<file path="src/rtl/fb_port_arbiter.sv">
// Frame-buffer line RAM arbiter: video reads normally win, UART writes are
// protected from starvation by a saturating wait counter. All outputs registered.
module fb_port_arbiter #(
    parameter int ADDR_W          = 10,
    parameter int DATA_W          = 300,
    parameter int DEPTH           = 608,
    parameter int WR_STARVE_LIMIT = 64
) (
    input  logic              i_CLK,
    input  logic              i_RST_N,
    input  logic              i_VID_REQ,
    input  logic              i_VID_URGENT,
    input  logic [ADDR_W-1:0] i_VID_ADDR,
    output logic              o_VID_ACK,
    output logic              o_VID_VALID,
    output logic [DATA_W-1:0] o_VID_LINE,
    input  logic              i_WR_REQ,
    input  logic [ADDR_W-1:0] i_WR_ADDR,
    input  logic [DATA_W-1:0] i_WR_DATA,
    output logic              o_WR_ACK,
    output logic              o_WR_ERR,
    output logic              o_RAM_EN,
    output logic              o_RAM_WE,
    output logic [ADDR_W-1:0] o_RAM_ADDR,
    output logic [DATA_W-1:0] o_RAM_WDATA,
    input  logic [DATA_W-1:0] i_RAM_RDATA,
    output logic              o_BUSY
);

    localparam int WAIT_W = $clog2(WR_STARVE_LIMIT + 1);
    localparam logic [WAIT_W-1:0] WAIT_MAX = WAIT_W'(WR_STARVE_LIMIT);

    typedef enum logic [1:0] {
        S_IDLE   = 2'd0,
        S_RD     = 2'd1,
        S_RD_CAP = 2'd2,
        S_WR     = 2'd3
    } state_t;

    state_t            state_q, state_d;
    logic [WAIT_W-1:0] wr_wait_q, wr_wait_d;
    logic              rd_oor_q, rd_oor_d;
    logic              vid_ack_q, vid_ack_d;
    logic              vid_valid_q, vid_valid_d;
    logic [DATA_W-1:0] vid_line_q, vid_line_d;
    logic              wr_ack_q, wr_ack_d;
    logic              wr_err_q, wr_err_d;
    logic              ram_en_q, ram_en_d;
    logic              ram_we_q, ram_we_d;
    logic [ADDR_W-1:0] ram_addr_q, ram_addr_d;
    logic [DATA_W-1:0] ram_wdata_q, ram_wdata_d;
    logic              busy_q, busy_d;
    logic              wr_pick;
    logic              vid_in_range;
    logic              wr_in_range;

    assign vid_in_range = int'(i_VID_ADDR) < DEPTH;
    assign wr_in_range  = int'(i_WR_ADDR) < DEPTH;

    always_ff @(posedge i_CLK) begin
        if (!i_RST_N) begin
            state_q     <= S_IDLE;
            wr_wait_q   <= '0;
            rd_oor_q    <= 1'b0;
            vid_ack_q   <= 1'b0;
            vid_valid_q <= 1'b0;
            vid_line_q  <= '0;
            wr_ack_q    <= 1'b0;
            wr_err_q    <= 1'b0;
            ram_en_q    <= 1'b0;
            ram_we_q    <= 1'b0;
            ram_addr_q  <= '0;
            ram_wdata_q <= '0;
            busy_q      <= 1'b0;
        end else begin
            state_q     <= state_d;
            wr_wait_q   <= wr_wait_d;
            rd_oor_q    <= rd_oor_d;
            vid_ack_q   <= vid_ack_d;
            vid_valid_q <= vid_valid_d;
            vid_line_q  <= vid_line_d;
            wr_ack_q    <= wr_ack_d;
            wr_err_q    <= wr_err_d;
            ram_en_q    <= ram_en_d;
            ram_we_q    <= ram_we_d;
            ram_addr_q  <= ram_addr_d;
            ram_wdata_q <= ram_wdata_d;
            busy_q      <= busy_d;
        end
    end

    // A starved write only pre-empts video when video is not close to its deadline.
    assign wr_pick = (wr_wait_q == WAIT_MAX) && !i_VID_URGENT;

    always_comb begin
        state_d = state_q;
        case (state_q)
            S_IDLE: begin
                if (i_VID_REQ && !(i_WR_REQ && wr_pick)) begin
                    state_d = S_RD;
                end else if (i_WR_REQ) begin
                    state_d = S_WR;
                end
            end
            S_RD:     state_d = S_RD_CAP;
            S_RD_CAP: state_d = S_IDLE;
            S_WR:     state_d = S_IDLE;
            default:  state_d = S_IDLE;
        endcase

        wr_wait_d = wr_wait_q;
        if (!i_WR_REQ || state_d == S_WR) begin
            wr_wait_d = '0;
        end else if (wr_wait_q != WAIT_MAX) begin
            wr_wait_d = wr_wait_q + WAIT_W'(1);
        end
    end

    // Outputs are computed from the next state so they line up with the state they describe.
    always_comb begin
        vid_ack_d   = (state_d == S_RD);
        wr_ack_d    = (state_d == S_WR);
        busy_d      = (state_d != S_IDLE);
        vid_valid_d = (state_q == S_RD_CAP);
        vid_line_d  = vid_line_q;
        wr_err_d    = 1'b0;
        ram_en_d    = 1'b0;
        ram_we_d    = 1'b0;
        ram_addr_d  = ram_addr_q;
        ram_wdata_d = ram_wdata_q;
        rd_oor_d    = rd_oor_q;

        if (state_q == S_RD_CAP) begin
            vid_line_d = rd_oor_q ? '0 : i_RAM_RDATA;
        end
        if (state_d == S_RD) begin
            ram_addr_d = i_VID_ADDR;
            ram_en_d   = vid_in_range;
            rd_oor_d   = !vid_in_range;
        end
        if (state_d == S_WR) begin
            ram_addr_d  = i_WR_ADDR;
            ram_wdata_d = i_WR_DATA;
            ram_we_d    = 1'b1;
            ram_en_d    = wr_in_range;
            wr_err_d    = !wr_in_range;
        end
    end

    assign o_VID_ACK   = vid_ack_q;
    assign o_VID_VALID = vid_valid_q;
    assign o_VID_LINE  = vid_line_q;
    assign o_WR_ACK    = wr_ack_q;
    assign o_WR_ERR    = wr_err_q;
    assign o_RAM_EN    = ram_en_q;
    assign o_RAM_WE    = ram_we_q;
    assign o_RAM_ADDR  = ram_addr_q;
    assign o_RAM_WDATA = ram_wdata_q;
    assign o_BUSY      = busy_q;

endmodule
</file>
<file path="config.mk">
export PLATFORM = asap7
export DESIGN_NAME = fb_port_arbiter
export DESIGN_NICKNAME = d
export VERILOG_FILES = /design/src/rtl/fb_port_arbiter.sv
export SDC_FILE = /design/constraint.sdc
export NUM_CORES = 1
export LEC_CHECK = 0
export BUFFER_PORTS_ARGS = -buffer_cell BUFx3_ASAP7_75t_R
export CORE_AREA = 2.5 2.5 40.1 40.3
export CORNER = BC
export DETAILED_ROUTE_END_ITERATION = 16
export DIE_AREA = 0 0 42.6 42.8
export PLACE_DENSITY_LB_ADDON = 0.1
export SLEW_MARGIN = 30
export SYNTH_ARGS = -nofsm -noshare
export SYNTH_HDL_FRONTEND = slang
export SYNTH_SLANG_ARGS = --single-unit
</file>
<file path="constraint.sdc">
# times in ps, capacitances in fF
create_clock -name i_CLK -period 553 [get_ports i_CLK]
set_clock_uncertainty 10 [all_clocks]
set_input_delay 55.3 -clock i_CLK [delete_from_list [all_inputs] [get_ports i_CLK]]
set_output_delay 55.3 -clock i_CLK [all_outputs]
set_load 1 [all_outputs]
</file>
==> impl_metrics.ini, run 1 <==
[run_status]
status = completed

[critical_path]
cp-end-kind = flip-flop
slowest_delay_ps = 65
path_cells = AND4x1 -> AND5x2 -> OAI21x1 -> BUFx6f -> BUFx16f -> AOI211x1
path_max_fanout = 47
crit_type = flip-flop to flip-flop
slowest_stage = AND5x2
worstPathArrival_ps = 432
critPathRequiredTime_ps = 601
startpoint_type = flip-flop

[sta]
whs_ps = 5.03
setup_slack_ps = 170
slew_headroom_pct = 18.4
slew_viol_final = 0
worst_slew_pin_slew_ps = 261
setup_viol = 0
fin_crit_ps = 383
max_freq_mhz = 2610
hold_violations = 0
period_share_pct = 69.3
tns_ps = 0
grt_setup_unrepaired = no

[floorplan]
initial_utilization_pct = 26.6
die-area_mm2 = 0.00182
coreArea_mm2 = 0.00141
die_x_um = 42.6
dieHeight_um = 42.8
io_pins = 1242
num_rows = 139

[finish]
area_delta_synth_final_pct = 55.8
nets = 5655
multi_input_area_um2 = 131
final_layout_size_suffix_gt1_share_pct = 56.6
diodes = 0
fillers = 7511
register_area_um2 = 183
layout_commonest_cell = BUFx3
layout_common_cells = 1,261 x BUFx3, 1,189 x BUFx2, 925 x INVx1, 625 x DFFHQNx1, 305 x AO32x1

[logic_synthesis]
synthCells = 2798
synth_top_cell_by_area = DFFHQNx1
synth_top_area_share_pct = 48.8
synth_cell_type_count = 25
yosysSeqAreaShare_pct = 48.8
synth_area_um2 = 374
synth_nets = 3423
ys_ff_latch = 626
synthTopCellsByArea = DFFHQNx1 49%, AOI211x1 14%, INVx1 11%
avgSynthCellArea_um2 = 0.134
ys.warnings.count = 1

[clock_network]
cts.sink_count = 626
cts_buffers = 38
clk_root_buffer_cell = BUFx8
postCtsResizedCells = 0
clk_latency_ps = 77
clockBufferDepth = 3
hold_buffers = 845
cts_tree = built
path_clk_slew_ps = 17
cts_post_setup_buffers_inserted = 0
htree_num_levels = 2

[grt]
gr-total-overflow = 0
grt_pass1_vias = 31761
grt_pass1_wl_mm = 23.2
gr-usage-all-layers_pct = 10.7
grt_start_max_net_pins = 159

[placement]
io_buffers = 1241
post-place-ws_ps = 212
hpwlAfterDp_mm = 12.9
gp_congestion = 0.567

[route]
antenna_left = 0
viasPerCell = 6.80
drtPass1Iterations = 5
wire_per_inst_um = 3.21
post-route-drc-count = 0
drt_iter0_drc = 706
routed_wl_mm = 17.4
vias = 36769

[power]
vdd_drop_max_v = 0.00367
power_mw = 4.36
p_leak_nw = 361
power.density_mw_per_mm2 = 7470

[flow_run]
drv_cap = 0

[min_path]
hp-class = input port to flip-flop
[cells in the mapped netlist]
cell	count
AND2x2	6
AND3x1	13
AND4x1	3
AND5x2	1
AO21x1	2
AO221x1	1
AO222x2	5
AO32x1	305
AOI211x1	302
BUFx2	253
BUFx3	20
DFFHQNx1	626
INVx1	926
NAND2x1	7
NOR2x1	1
NOR3x1	5
OA211x2	302
OA21x2	3
OA31x2	4
OAI21x1	3
OR2x2	5
OR3x1	2
OR5x1	1
XNOR2x2	1
XOR2x2	1
[critical path: cells and delay by family (launching register included)]
| kind | cells | cell delay (ps) |
|---|---|---|
| AND/OR/NAND/NOR | 2 | 94 |
| AO/OA/AOI/OAI | 2 | 52 |
| buffers and inverters | 2 | 68 |
| flip-flops | 1 | 48 |
[sequential cells by signal (all words and copies together), names as in the netlist]
name         count
o_RAM_WDATA    300
o_VID_LINE     300
o_RAM_ADDR      10
wr_wait_q        7
state_q          2
o_BUSY           1
o_RAM_EN         1
o_VID_ACK        1
o_VID_VALID      1
o_WR_ACK         1
o_WR_ERR         1
rd_oor_q         1
[kinds of logic (layout without fill, tap and decap cells)]
logic type / Yosys count / count (layout) / synth area share, %
flops: 626 / 626 / 48.8
compound gates: 927 / 927 / 33.8
xor+xnor: 2 / 2 / 0.0857
simple gates: 44 / 44 / 1.20
buf+inv: 1199 / 3458 / 16.2
[stage by stage]
step | utilization [%] | area [um2] | instances
floorplan | - | 374 | 2798
global placement | 33.9 | 477 | 4147
detailed placement | 33.9 | 477 | 4148
CTS | 39.4 | 555 | 5060
global route | 41.4 | 583 | 5405
finish | 41.4 | 583 | 5405
[layer usage]
layer  track usage [%]  up-vias  routed length (um)
M1                   -    13878                   -
M2                20.6    19577                5970
M3                18.3     2539                7180
M4                8.95      751                2810
M5                5.70       18                1360
M6               0.313        6                  47
M7                   0        -                   0
[power by group]
| group | internal (mW) | leakage [nW] | switching [mW] |
|---|---|---|---|
| sequential | 1.88 | 102 | 0.0601 |
| clock | 0.801 | 15.9 | 0.658 |
| combinational | 0.531 | 242 | 0.427 |
| total | 3.21 | 361 | 1.15 |
[worst paths after layout]
check,start,endpoint,slack (ps),cells past startpoint
hold / removal,i_WR_DATA[234],o_RAM_WDATA[234],5,5
setup / recovery,wr_wait_q[2],o_RAM_WDATA[130],170,6
hold reg to reg,o_RAM_WDATA[78],o_RAM_WDATA[78],30,1
setup reg to reg,wr_wait_q[2],o_RAM_WDATA[130],170,6
[layout make-up]
cell class              count  share of cell area (%)
well taps                 348                    1.74
repair buffers           2465                    34.6
clock buffers              62                    2.71
multi-input cells         973                    22.5
flip-flops and latches    626                    31.3
inverters                 926                    6.95
clock inverters             5                   0.128
Note: power is estimated with default switching activity, not from simulation.
==> run 2: changes to the inputs <==
==> constraint.sdc (replaced) <==
# times in ps, capacitances in fF
create_clock -name i_CLK -period 320 [get_ports i_CLK]
set_clock_uncertainty 10 [all_clocks]
set_input_delay 32 -clock i_CLK [delete_from_list [all_inputs] [get_ports i_CLK]]
set_output_delay 32 -clock i_CLK [all_outputs]
set_load 1 [all_outputs]
==> run 2 against run 1 <==
  * Maximum frequency increased by 18%
  * Design area up 8.4%
  * Die area stayed put
  * The flow now finishes with violations (hold timing, setup timing)
  * Sequential cell count is the same
  * Worst setup slack got worse by 180 ps
  * Clock-buffer cell count fell by 3
  * Critical path type unchanged
  * First-iteration DRC count increased by 15%
==> impl_metrics.ini, run 2 (synthesis gave the netlist of run 1 again) <==
[power]
power_frac_seq_pct = 44.4
p_leak_nw = 392
power_mw = 7.54
p_clk_share_pct = 31.3
vdd_drop_max_v = 0.00806
comb_power_share_pct = 24.3
power_switching_mw = 2.02
swShare_pct = 26.8
internal-power_mw = 5.52
power.density_mw_per_mm2 = 11900

[clock_network]
path_clk_slew_ps = 20
cts_tree = built
cts_post_setup_buffers_inserted = 0
htree_num_levels = 2
clockBufferDepth = 3
cts_buffers = 37
cts.sink_count = 626
clk_root_buffer_cell = BUFx8
clk_latency_ps = 77

[sta]
whs_ps = -23.1
slew_viol_final = 0
fin_crit_ps = 325
slew_headroom_pct = 19.2
period_share_pct = 102
setup_viol = 2
hold_violations = 227
max_freq_mhz = 3070
setup_slack_ps = -5.38
tns_ps = -5.77
worst_slew_pin_slew_ps = 259

[placement]
placed_cell_area_um2 = 480
post-place-ws_ps = 66.6
hpwlAfterDp_mm = 13.2
io_buffers = 1241
place_inst = 4169
gp_congestion = 0.583

[grt]
gr-usage-all-layers_pct = 10.8
grt_pass1_wl_mm = 23.3
gr-total-overflow = 0
grt_pass1_vias = 31929
grt_start_max_net_pins = 148

[route]
drt_iter0_drc = 811
wire_per_inst_um = 2.90
antenna_left = 0
drtPass1Iterations = 5
post-route-drc-count = 0
routed_wl_mm = 17.7
vias = 39570
viasPerCell = 6.48

[run_status]
failed_checks = hold timing, setup timing
status = finished with violations

[critical_path]
cp-end-kind = flip-flop
worstPathArrival_ps = 377
crit_type = flip-flop to flip-flop
path_max_fanout = 145
reg2reg_depth = 7
critPathRequiredTime_ps = 372
startpoint_type = flip-flop

[finish]
final_layout_size_suffix_gt1_share_pct = 61.9
layout_commonest_cell = BUFx2
fillers = 7769
fin_cells = 6106
area_delta_synth_final_pct = 68.9
nets = 6355
utilization_pct = 44.9
layout_common_cells = 1,877 x BUFx2, 1,272 x BUFx3, 925 x INVx1, 624 x DFFHQNx1, 305 x AO32x1
final_area_um2 = 632
diodes = 0

[min_path]
min_delay_path_depth = 4
hp-class = input port to flip-flop

[floorplan]
coreArea_mm2 = 0.00141
num_rows = 139
dieHeight_um = 42.8
die_x_um = 42.6
initial_utilization_pct = 26.6
die-area_mm2 = 0.00182
io_pins = 1242

[flow_run]
drv_cap = 0
-- run 2: critical path: stages (launching register included) --
cell and delay [ps]:
DFFHQNx2 53, AND2x2 23, AND5x2 23, BUFx24 24
BUFx24 21, OA211x2 58, BUFx2 16, AOI211x1 10
-- run 2: area by class of cell --
type | count | area, um2 | area share [%]
Multi-Input combinational cell | 973 | 131 | 20.8
Tap cell | 348 | 10.1 | 1.61
Sequential cell | 626 | 183 | 28.9
Inverter | 926 | 40.5 | 6.41
Clock buffer | 59 | 14.1 | 2.23
Timing Repair Buffer | 3166 | 253 | 40.0
Clock inverter | 8 | 0.773 | 0.122
-- run 2: path summary, 6_finish.rpt --
path | startpoint | to | slack (ps)
worst max register to register | wr_wait_q[0] | o_RAM_WDATA[34] | -5
worst min register to register | o_RAM_WDATA[46] | o_RAM_WDATA[46] | 30
worst max-delay path | wr_wait_q[0] | o_RAM_WDATA[34] | -5
worst min-delay path | i_WR_DATA[162] | o_RAM_WDATA[162] | -23
-- run 2: power groups by stage --
stage	Sequential, mW	Clock (mW)	Combinational, mW
after global placement	3.45	0	1.31
after floorplan	3.43	0	0.669
final	3.35	2.36	1.83
after global routing	3.36	2.47	1.92
after detailed placement	3.44	0	1.31
after CTS	3.35	2.40	1.55
-- run 2: routing by layer --
metal  wire length (um)  share of wire, %  track usage [%]  up-vias
M1                    -                 -                -    15279
M2                 5790                33             20.0    20909
M3                 7470                42             18.5     2598
M4                 3010                17             9.56      774
M5                 1430               8.1             5.94        4
M6                   10             0.056           0.0600        6
M7                    0                 0                0        -
-- run 2: what timing repair did --
| action | CTS | global route |
|---|---|---|
| hold buffers | 849 | 1019 |
| setup endpoints to repair | 0 | 27 |
| endpoints found under the hold margin | 625 | 624 |
| resized for setup | 0 | 1 |
